--- src/rtl/slurm16_mem_responder.sv ---
// SLURM16 CPU-to-SRAM memory responder.
// Accepts one CPU request at a time, presents it on a registered SRAM port for
// WAIT_STATES+1 cycles, and returns read data on memory_in. Back-to-back
// requests are accepted in the last access cycle, so there is no idle gap.
// Optional write protection of low memory is enabled with the macro
// SLURM16_MEM_RESP_WRITE_PROTECT_EN.
module slurm16_mem_responder #(
  parameter int unsigned WAIT_STATES = 0,
  parameter logic [15:0] PROTECT_TOP = 16'h0100
) (
  input  logic        CLK,
  input  logic        RST,
  input  logic [15:0] memory_address,
  input  logic [15:0] memory_out,
  input  logic        memory_valid,
  input  logic        memory_wr,
  input  logic [1:0]  memory_wr_mask,
  output logic        memory_ready,
  output logic [15:0] memory_in,
  output logic [15:0] sram_addr,
  output logic [15:0] sram_wdata,
  output logic [1:0]  sram_be,
  output logic        sram_ce,
  output logic        sram_we,
  input  logic [15:0] sram_rdata,
  output logic        wp_violation
);

`ifdef SLURM16_MEM_RESP_WRITE_PROTECT_EN
  localparam bit ProtEn = 1'b1;
`else
  localparam bit ProtEn = 1'b0;
`endif

  // Value loaded into the wait counter on entry to the wait state.
  localparam logic [2:0] WaitLoad = (WAIT_STATES > 0) ? 3'(WAIT_STATES - 1) : 3'd0;

  typedef enum logic [1:0] {StIdle, StAccess, StWait} state_e;

  state_e      state_q, state_d;
  logic [2:0]  cnt_q;
  logic        acc_wr_q;
  logic        last;
  logic        accept;
  logic        in_region;
  logic        prot;

  assign last = ((state_q == StAccess) && (WAIT_STATES == 0)) ||
                ((state_q == StWait) && (cnt_q == 3'd0));
  assign accept    = memory_valid & memory_ready;
  assign in_region = (memory_address < PROTECT_TOP);
  // Protected writes still complete on the bus timing-wise, but never strobe SRAM.
  assign prot      = ProtEn & memory_wr & in_region;

  // State register.
  always_ff @(posedge CLK or posedge RST) begin
    if (RST) begin
      state_q <= StIdle;
    end else begin
      state_q <= state_d;
    end
  end

  // Next-state logic: restart at StAccess whenever a request is taken.
  always_comb begin
    state_d = state_q;
    case (state_q)
      StIdle: begin
        if (accept) state_d = StAccess;
      end
      StAccess: begin
        if (WAIT_STATES == 0) state_d = accept ? StAccess : StIdle;
        else                  state_d = StWait;
      end
      StWait: begin
        if (cnt_q == 3'd0) state_d = accept ? StAccess : StIdle;
      end
      default: state_d = StIdle;
    endcase
  end

  // Output logic: ready when idle or finishing the current access.
  always_comb begin
    memory_ready = 1'b0;
    if ((state_q == StIdle) || last) memory_ready = 1'b1;
  end

  // Wait counter: loaded only on entry to StWait, counts down to zero, never wraps.
  always_ff @(posedge CLK or posedge RST) begin
    if (RST) begin
      cnt_q <= 3'd0;
    end else if ((state_q == StAccess) && (state_d == StWait)) begin
      cnt_q <= WaitLoad;
    end else if ((state_q == StWait) && (cnt_q != 3'd0)) begin
      cnt_q <= cnt_q - 3'd1;
    end
  end

  // SRAM port, read-data return and sticky protection flag.
  always_ff @(posedge CLK or posedge RST) begin
    if (RST) begin
      sram_addr    <= 16'h0000;
      sram_wdata   <= 16'h0000;
      sram_be      <= 2'b00;
      sram_ce      <= 1'b0;
      sram_we      <= 1'b0;
      acc_wr_q     <= 1'b0;
      memory_in    <= 16'h0000;
      wp_violation <= 1'b0;
    end else begin
      // Capture read data before a back-to-back accept overwrites acc_wr_q.
      if (last && !acc_wr_q) memory_in <= sram_rdata;
      if (accept) begin
        sram_addr  <= memory_address;
        sram_wdata <= memory_out;
        sram_we    <= memory_wr & ~prot;
        sram_be    <= memory_wr ? (prot ? 2'b00 : memory_wr_mask) : 2'b11;
        sram_ce    <= 1'b1;
        acc_wr_q   <= memory_wr;
        if (prot) wp_violation <= 1'b1;
      end else if (last) begin
        sram_ce <= 1'b0;
      end
    end
  end

endmodule
--- config.mk ---
export PLATFORM = ihp-sg13g2
export DESIGN_NAME = slurm16_mem_responder
export DESIGN_NICKNAME = d
export VERILOG_FILES = /design/src/rtl/slurm16_mem_responder.sv
export SDC_FILE = /design/constraint.sdc
export NUM_CORES = 1
export LEC_CHECK = 0
export BUFFER_PORTS_ARGS = -buffer_cell sg13g2_buf_2
export CORE_ASPECT_RATIO = 0.75
export CORE_MARGIN = 35
export CORE_UTILIZATION = 45
export DETAILED_ROUTE_END_ITERATION = 7
export PLACE_DENSITY = 0.74
export SLEW_MARGIN = 20
export SYNTH_ARGS = -nofsm -noshare
export SYNTH_HDL_FRONTEND = slang
export SYNTH_SLANG_ARGS = --single-unit
--- constraint.sdc ---
create_clock -name CLK -period 3.3 [get_ports CLK]
set_input_delay 0.66 -clock CLK [delete_from_list [all_inputs] [get_ports CLK]]
set_output_delay 0.66 -clock CLK [all_outputs]
set_load 0.02 [all_outputs]
==> results.sh, run 1 <==
export IMPL_wl_metal2_mm=6.36
export IMPL_syn_area_mm2=0.00486
export IMPL_yosysUniqueCellTypes=24
export IMPL_synthesis_area_per_instance_um2=20.8
export IMPL_syn_inst=234
export IMPL_ys_seq_area_share_pct=57.4
export IMPL_setup_tns_ns=0
export IMPL_finalPower_w=0.00186
export IMPL_io_buffers=106
export IMPL_wl_mm=11.9
export IMPL_violations="fanout limit"
export IMPL_htree_levels=4
export IMPL_finalSetupViolCount=0
export IMPL_place_hpwl_mm=9.73
export IMPL_clk_pin_slew_worst_paths_ns=0.03
export IMPL_die_x_um=190
export IMPL_synth_compound_area_share_pct=7.34
export IMPL_cts_tree="built"
export IMPL_fmax_mhz=549
export IMPL_cts_sinks=57
export IMPL_wire_per_inst_um=32.0
export IMPL_drt_vias_per_instance=5.79
export IMPL_gp_congestion=0.543
export IMPL_area_delta_synth_final_pct=29.1
export IMPL_synth_simple_area_share_pct=16.3
export IMPL_peakVddDrop_mv=4.35
export IMPL_mostFrequentLayoutCells="buf_2 (107), dfrbpq_1 (57), mux2_1 (36), nand3_1 (32), buf_1 (27)"
export IMPL_first_global_vias=2417
export IMPL_hold_path_class="register to register"
export IMPL_detail_route_antenna_nets=0
export IMPL_p_leak_nw=298
export IMPL_drive_gt1_share_pct=34.0
export IMPL_drc=0
export IMPL_start_kind="register"
export IMPL_hold_buffers=0
export IMPL_post_place_cells=349
export IMPL_drt_pass1_iter_count=4
export IMPL_wl_metal4_um=66
export IMPL_nets=422
export IMPL_min_period_ns=1.82
export IMPL_synth_comb_area_leader="simple AND/OR/NAND/NOR gates"
export IMPL_n_antenna_cell=0
export IMPL_dr_wl_metal3_mm=5.51
export IMPL_cts_buffers=17
export IMPL_required_ns=2.64
export IMPL_die_h_um=160
export IMPL_fin_cells=373
export IMPL_worstSetupEndpointType="output port"
export IMPL_period_share_pct=55.2
export IMPL_die_area_mm2=0.0304
export IMPL_final_common_cell="buf_2"
export IMPL_cp_arrival_ns=1.16
export IMPL_critPathKind="register to output port"
export IMPL_clock_path_buffers=2
export IMPL_drtIter0Drc=146
export IMPL_io_pins=108
export IMPL_max_cap_violations=0
export IMPL_ys_warn_count=1
export IMPL_status="finished, violations left"
export IMPL_cts_setup_buffers=0
export IMPL_fin_skew_ns=0.00298
export IMPL_rows=23
export IMPL_antenna_found_initial=0
export IMPL_timing_hold_violations_final=0
export IMPL_start_util_pct=46.6
export IMPL_grt_first_pass_wirelength_mm=17.4
export IMPL_slew_headroom_pct=86.3
export IMPL_cts_resized=0
export IMPL_fanout_violations=1
export IMPL_ys_ff_latch=57
export IMPL_finalMaxSlewViolations=0
export IMPL_nWellTaps=0
export IMPL_rsz0062_at_grt="false"
export IMPL_vias=2159
export IMPL_synth_nets=288
export IMPL_worst_pin_slew_ns=0.343
export IMPL_grt_max_degree=17
export IMPL_root_buffer="buf_4"
export IMPL_core_area_mm2=0.0104
export IMPL_synth_mux_area_share_pct=13.4
export IMPL_cp_max_fo=8
export IMPL_grt_overflow=0
export IMPL_track_usage_pct=5.27
export IMPL_synth_xor_area_share_pct=0
export IMPL_clk_latency_ns=0.33
export IMPL_cellPowerDensity_mw_per_mm2=296
## cell families after synthesis
family | count (synthesis)
AND/OR/NAND/NOR | 79
flip-flops | 57
multiplexers | 36
buffers and inverters | 33
AO/OA/AOI/OAI | 28
other | 1
## layer usage
metal,track usage (%),share of wire (%),vias to the layer above
Metal1,-,-,1163
Metal2,12.7,53,968
Metal3,8.74,46,28
Metal4,0,0.55,0
Metal5,0,0,-
## through the flow
stage | setup WS [ns] | hold slack (ns) | util (%) | area [µm²]
4_1_cts | 1.45 | 0.309 | 60.2 | 6280
3_5_place_dp | 1.53 | 0.289 | 56.1 | 5850
5_1_grt | 1.39 | 0.328 | 60.2 | 6280
3_3_place_gp | 1.58 | 0.294 | 56.1 | 5850
6_report | 1.48 | 0.304 | 60.2 | 6280
2_1_floorplan | 1.43 | 0.316 | - | 4860
## Yosys cell counts, drive strengths merged
| library cell | instances | area, µm² |
|---|---|---|
| nand3 | 32 | 290 |
| a21o | 1 | 12.7 |
| and3 | 7 | 88.9 |
| nor3 | 2 | 25.4 |
| a22oi | 7 | 75.9 |
| a221oi | 16 | 232 |
| nand3b | 9 | 114 |
| dfrbpq | 57 | 2790 |
| buf | 19 | 183 |
| nor4 | 1 | 21.8 |
| nor2b | 12 | 112 |
| tielo | 1 | 7.26 |
| or3 | 1 | 12.7 |
| mux2 | 36 | 653 |
| nand2 | 1 | 7.26 |
| inv | 14 | 76.2 |
| and2 | 7 | 63.5 |
| nand2b | 4 | 36.3 |
| nor2 | 3 | 21.8 |
| o21ai | 4 | 36.3 |
## critical path, cell delays in order (launching register included)
cell and delay, ns:
dfrbpq_1 0.24, nor4_2 0.34, nand2b_1 0.15, buf_2 0.10
## state kept, by name, indices dropped and copies added, names as in the netlist
register    flops
sram_addr      16
acc_wr_q        1
cnt_q           3
memory_in      16
sram_ce         1
sram_be         2
sram_wdata     16
state_q         2
## area by class of cell
| type | count | area [µm²] |
|---|---|---|
| Clock inverter | 7 | 38.1 |
| Tie cell | 1 | 7.26 |
| Multi-Input combinational cell | 143 | 1810 |
| Timing Repair Buffer | 134 | 1170 |
| Fill cell | 566 | 4150 |
| Inverter | 14 | 76.2 |
| Sequential cell | 57 | 2790 |
| Clock buffer | 17 | 392 |
## path summary, 6_finish.rpt
kind                           from        endpoint  slack [ns]  depth (start not counted)
hold / removal              sram_ce         sram_ce        0.30                          2
max in group asynchronous       RST   memory_in[14]        1.94                          5
hold reg to reg             sram_ce         sram_ce        0.30                          2
min in group asynchronous       RST  sram_wdata[10]        0.66                          2
setup reg to reg           cnt_q[1]   sram_wdata[6]        1.69                          5
setup / recovery           cnt_q[1]    memory_ready        1.48                          3
## power breakdown
part | internal (W) | total, W | switching, W
Combinational | 0.000110 | 0.000234 | 0.000124
Clock | 0.000371 | 0.000576 | 0.000205
Sequential | 0.00101 | 0.00105 | 0.0000338
Note: power is estimated with default switching activity, not from simulation.
==> inputs of run 2 (changes only) <==
Settings changed: ABC_AREA set to 1, CORE_UTILIZATION 45 to 44, PLACE_DENSITY 0.74 to 0.77.
Clock period 3.3 ns to 1.5 ns, I/O delays scaled along.
==> results.sh, run 2 <==
export IMPL_clockPowerShare_pct=31.7
export IMPL_p_comb_share_pct=10.5
export IMPL_io_pins=108
export IMPL_wl_mm=10.8
export IMPL_ys_ff_latch=57
export IMPL_critPathKind="register to output port"
export IMPL_gp_congestion=0.556
export IMPL_cellPowerDensity_mw_per_mm2=675
export IMPL_cts_tree="built"
export IMPL_drc=0
export IMPL_syn_inst=251
export IMPL_cts_sinks=57
export IMPL_internal_power_w=0.00319
export IMPL_max_cap_violations=0
export IMPL_place_hpwl_mm=9.18
export IMPL_core_area_mm2=0.00958
export IMPL_clock_path_buffers=2
export IMPL_track_usage_pct=4.90
export IMPL_finalPower_w=0.00390
export IMPL_rsz0062_at_grt="false"
export IMPL_fanout_violations=1
export IMPL_setup_tns_ns=0
export IMPL_yosysUniqueCellTypes=17
export IMPL_worstSetupEndpointType="output port"
export IMPL_p_leak_nw=274
export IMPL_fmax_mhz=822
export IMPL_fin_ws_ns=0.283
export IMPL_cp_max_fo=5
export IMPL_worst_hold_slack_ns=0.148
export IMPL_die_x_um=186
export IMPL_slew_headroom_pct=91.0
export IMPL_clk_latency_ns=0.32
export IMPL_fin_skew_ns=0.00356
export IMPL_finalSetupViolCount=0
export IMPL_ys_seq_area_share_pct=63.2
export IMPL_n_antenna_cell=0
export IMPL_syn_area_mm2=0.00442
export IMPL_wl_metal4_um=168
export IMPL_yosysTopAreaCellShare_pct=63.2
export IMPL_synth_nets=305
export IMPL_rows=22
export IMPL_required_ns=1.20
export IMPL_drive_gt1_share_pct=32.6
export IMPL_synth_most_common_cell="nand2_1"
export IMPL_grt_overflow=0
export IMPL_cts_buffers=17
export IMPL_timing_hold_violations_final=0
export IMPL_start_kind="register"
export IMPL_hold_path_class="input pin to register"
export IMPL_synth_area_top_cells="dfrbpq_1 (63%), nand2_1 (11%), o21ai_1 (7.6%)"
export IMPL_finalMaxSlewViolations=0
export IMPL_die_h_um=157
export IMPL_pre_cts_ws_ns=0.397
export IMPL_die_area_mm2=0.0291
export IMPL_top_layer="Metal4"
export IMPL_grt_max_degree=17
export IMPL_nWellTaps=0
export IMPL_p_sw_w=0.000716
export IMPL_htree_levels=4
export IMPL_drt_pass1_iter_count=4
export IMPL_ys_warn_count=1
export IMPL_hold_buffers=0
export IMPL_wl_metal2_mm=5.92
export IMPL_synthesis_area_per_instance_um2=17.6
export IMPL_mostFrequentLayoutCells="buf_2 (107), nand2_1 (70), dfrbpq_1 (57), inv_1 (47), o21ai_1 (37)"
export IMPL_vias=1993
export IMPL_worst_pin_slew_ns=0.225
export IMPL_synth_largest_area_cell="dfrbpq_1"
export IMPL_drtIter0Drc=140
export IMPL_start_util_pct=46.1
export IMPL_final_common_cell="buf_2"
export IMPL_period_share_pct=81.1
export IMPL_first_global_vias=2115
export IMPL_synth_flop_cell="dfrbpq_1"
export IMPL_top_regs="memory_in: 16 flops, sram_addr: 16 flops, sram_wdata: 16 flops"
export IMPL_synth_common_cells="nand2_1 (70), dfrbpq_1 (57), inv_1 (41), o21ai_1 (37), nand3_1 (19)"
export IMPL_wire_per_inst_um=27.0
export IMPL_area_delta_synth_final_pct=30.9
export IMPL_io_buffers=106
export IMPL_cts_resized=0
export IMPL_violations="fanout limit"
export IMPL_detail_route_antenna_nets=0
export IMPL_root_buffer="buf_4"
export IMPL_cp_arrival_ns=0.92
export IMPL_grt_first_pass_wirelength_mm=15.1
export IMPL_drt_vias_per_instance=4.99
export IMPL_nets=448
export IMPL_status="finished, violations left"
export IMPL_dr_wl_metal3_mm=4.67
export IMPL_clk_pin_slew_worst_paths_ns=0.03
export IMPL_switching_share_pct=18.4
export IMPL_min_period_ns=1.22
export IMPL_cts_setup_buffers=0
export IMPL_seq_power_share_pct=57.8
export IMPL_antenna_found_initial=0
export IMPL_peakVddDrop_mv=12.4
-- run 2: worst max-delay path, stage by stage (launching register included) --
cell and delay [ns]:
dfrbpq_1 0.20, nor2_2 0.11, nand3_1 0.11, nand2_2 0.07, buf_2 0.11
-- run 2: path summary, 6_finish.rpt --
path | from | end | slack (ns) | cells past startpoint
min in group asynchronous | RST | memory_in[12] | 0.23 | 2
setup / recovery | cnt_q[0] | memory_ready | 0.28 | 4
hold / removal | memory_out[8] | sram_wdata[8] | 0.15 | 3
hold reg to reg | memory_in[12] | memory_in[12] | 0.29 | 2
max in group asynchronous | RST | sram_addr[2] | 0.81 | 4
setup reg to reg | cnt_q[0] | sram_wdata[15] | 0.40 | 7
-- run 2: logic make-up (layout without fill, tap and decap cells) --
family | after synthesis | count (layout) | share of synthesized area, %
buffers and inverters | 55 | 203 | 11.0
other | 1 | 1 | 0.164
DFF | 57 | 57 | 63.2
and+or+nand+nor | 98 | 98 | 17.3
AOI/OAI and AO/OA | 40 | 40 | 8.30
-- run 2: layout make-up --
class / count / area, µm²
Tie cell: 1 / 7.26
Inverter: 42 / 232
Clock inverter: 7 / 38.1
Timing Repair Buffer: 137 / 1190
Clock buffer: 17 / 392
Fill cell: 518 / 3800
Sequential cell: 57 / 2790
Multi-Input combinational cell: 138 / 1130
-- run 2: power by group through the flow --
stage | clock [W] | sequential [W] | combinational, W
CTS | 0.00126 | 0.00226 | 0.000425
global placement | 0 | 0.00227 | 0.000417
detailed placement | 0 | 0.00227 | 0.000425
global route | 0.00132 | 0.00227 | 0.000455
floorplan | 0 | 0.00235 | 0.000143
finish | 0.00124 | 0.00226 | 0.000411
-- run 2: layer usage --
metal,global-route usage [%],vias up
Metal4,0,0
Metal2,12.1,851
Metal3,7.95,26
Metal5,0,-
Metal1,-,1116
-- run 2: metrics by stage --
step | cell area, µm² | utilization [%] | cells
after floorplan | 4420 | - | 251
after global placement | 5350 | 55.9 | 375
after detailed placement | 5350 | 55.9 | 375
after CTS | 5780 | 60.4 | 399
after global routing | 5780 | 60.4 | 399
final | 5780 | 60.4 | 399
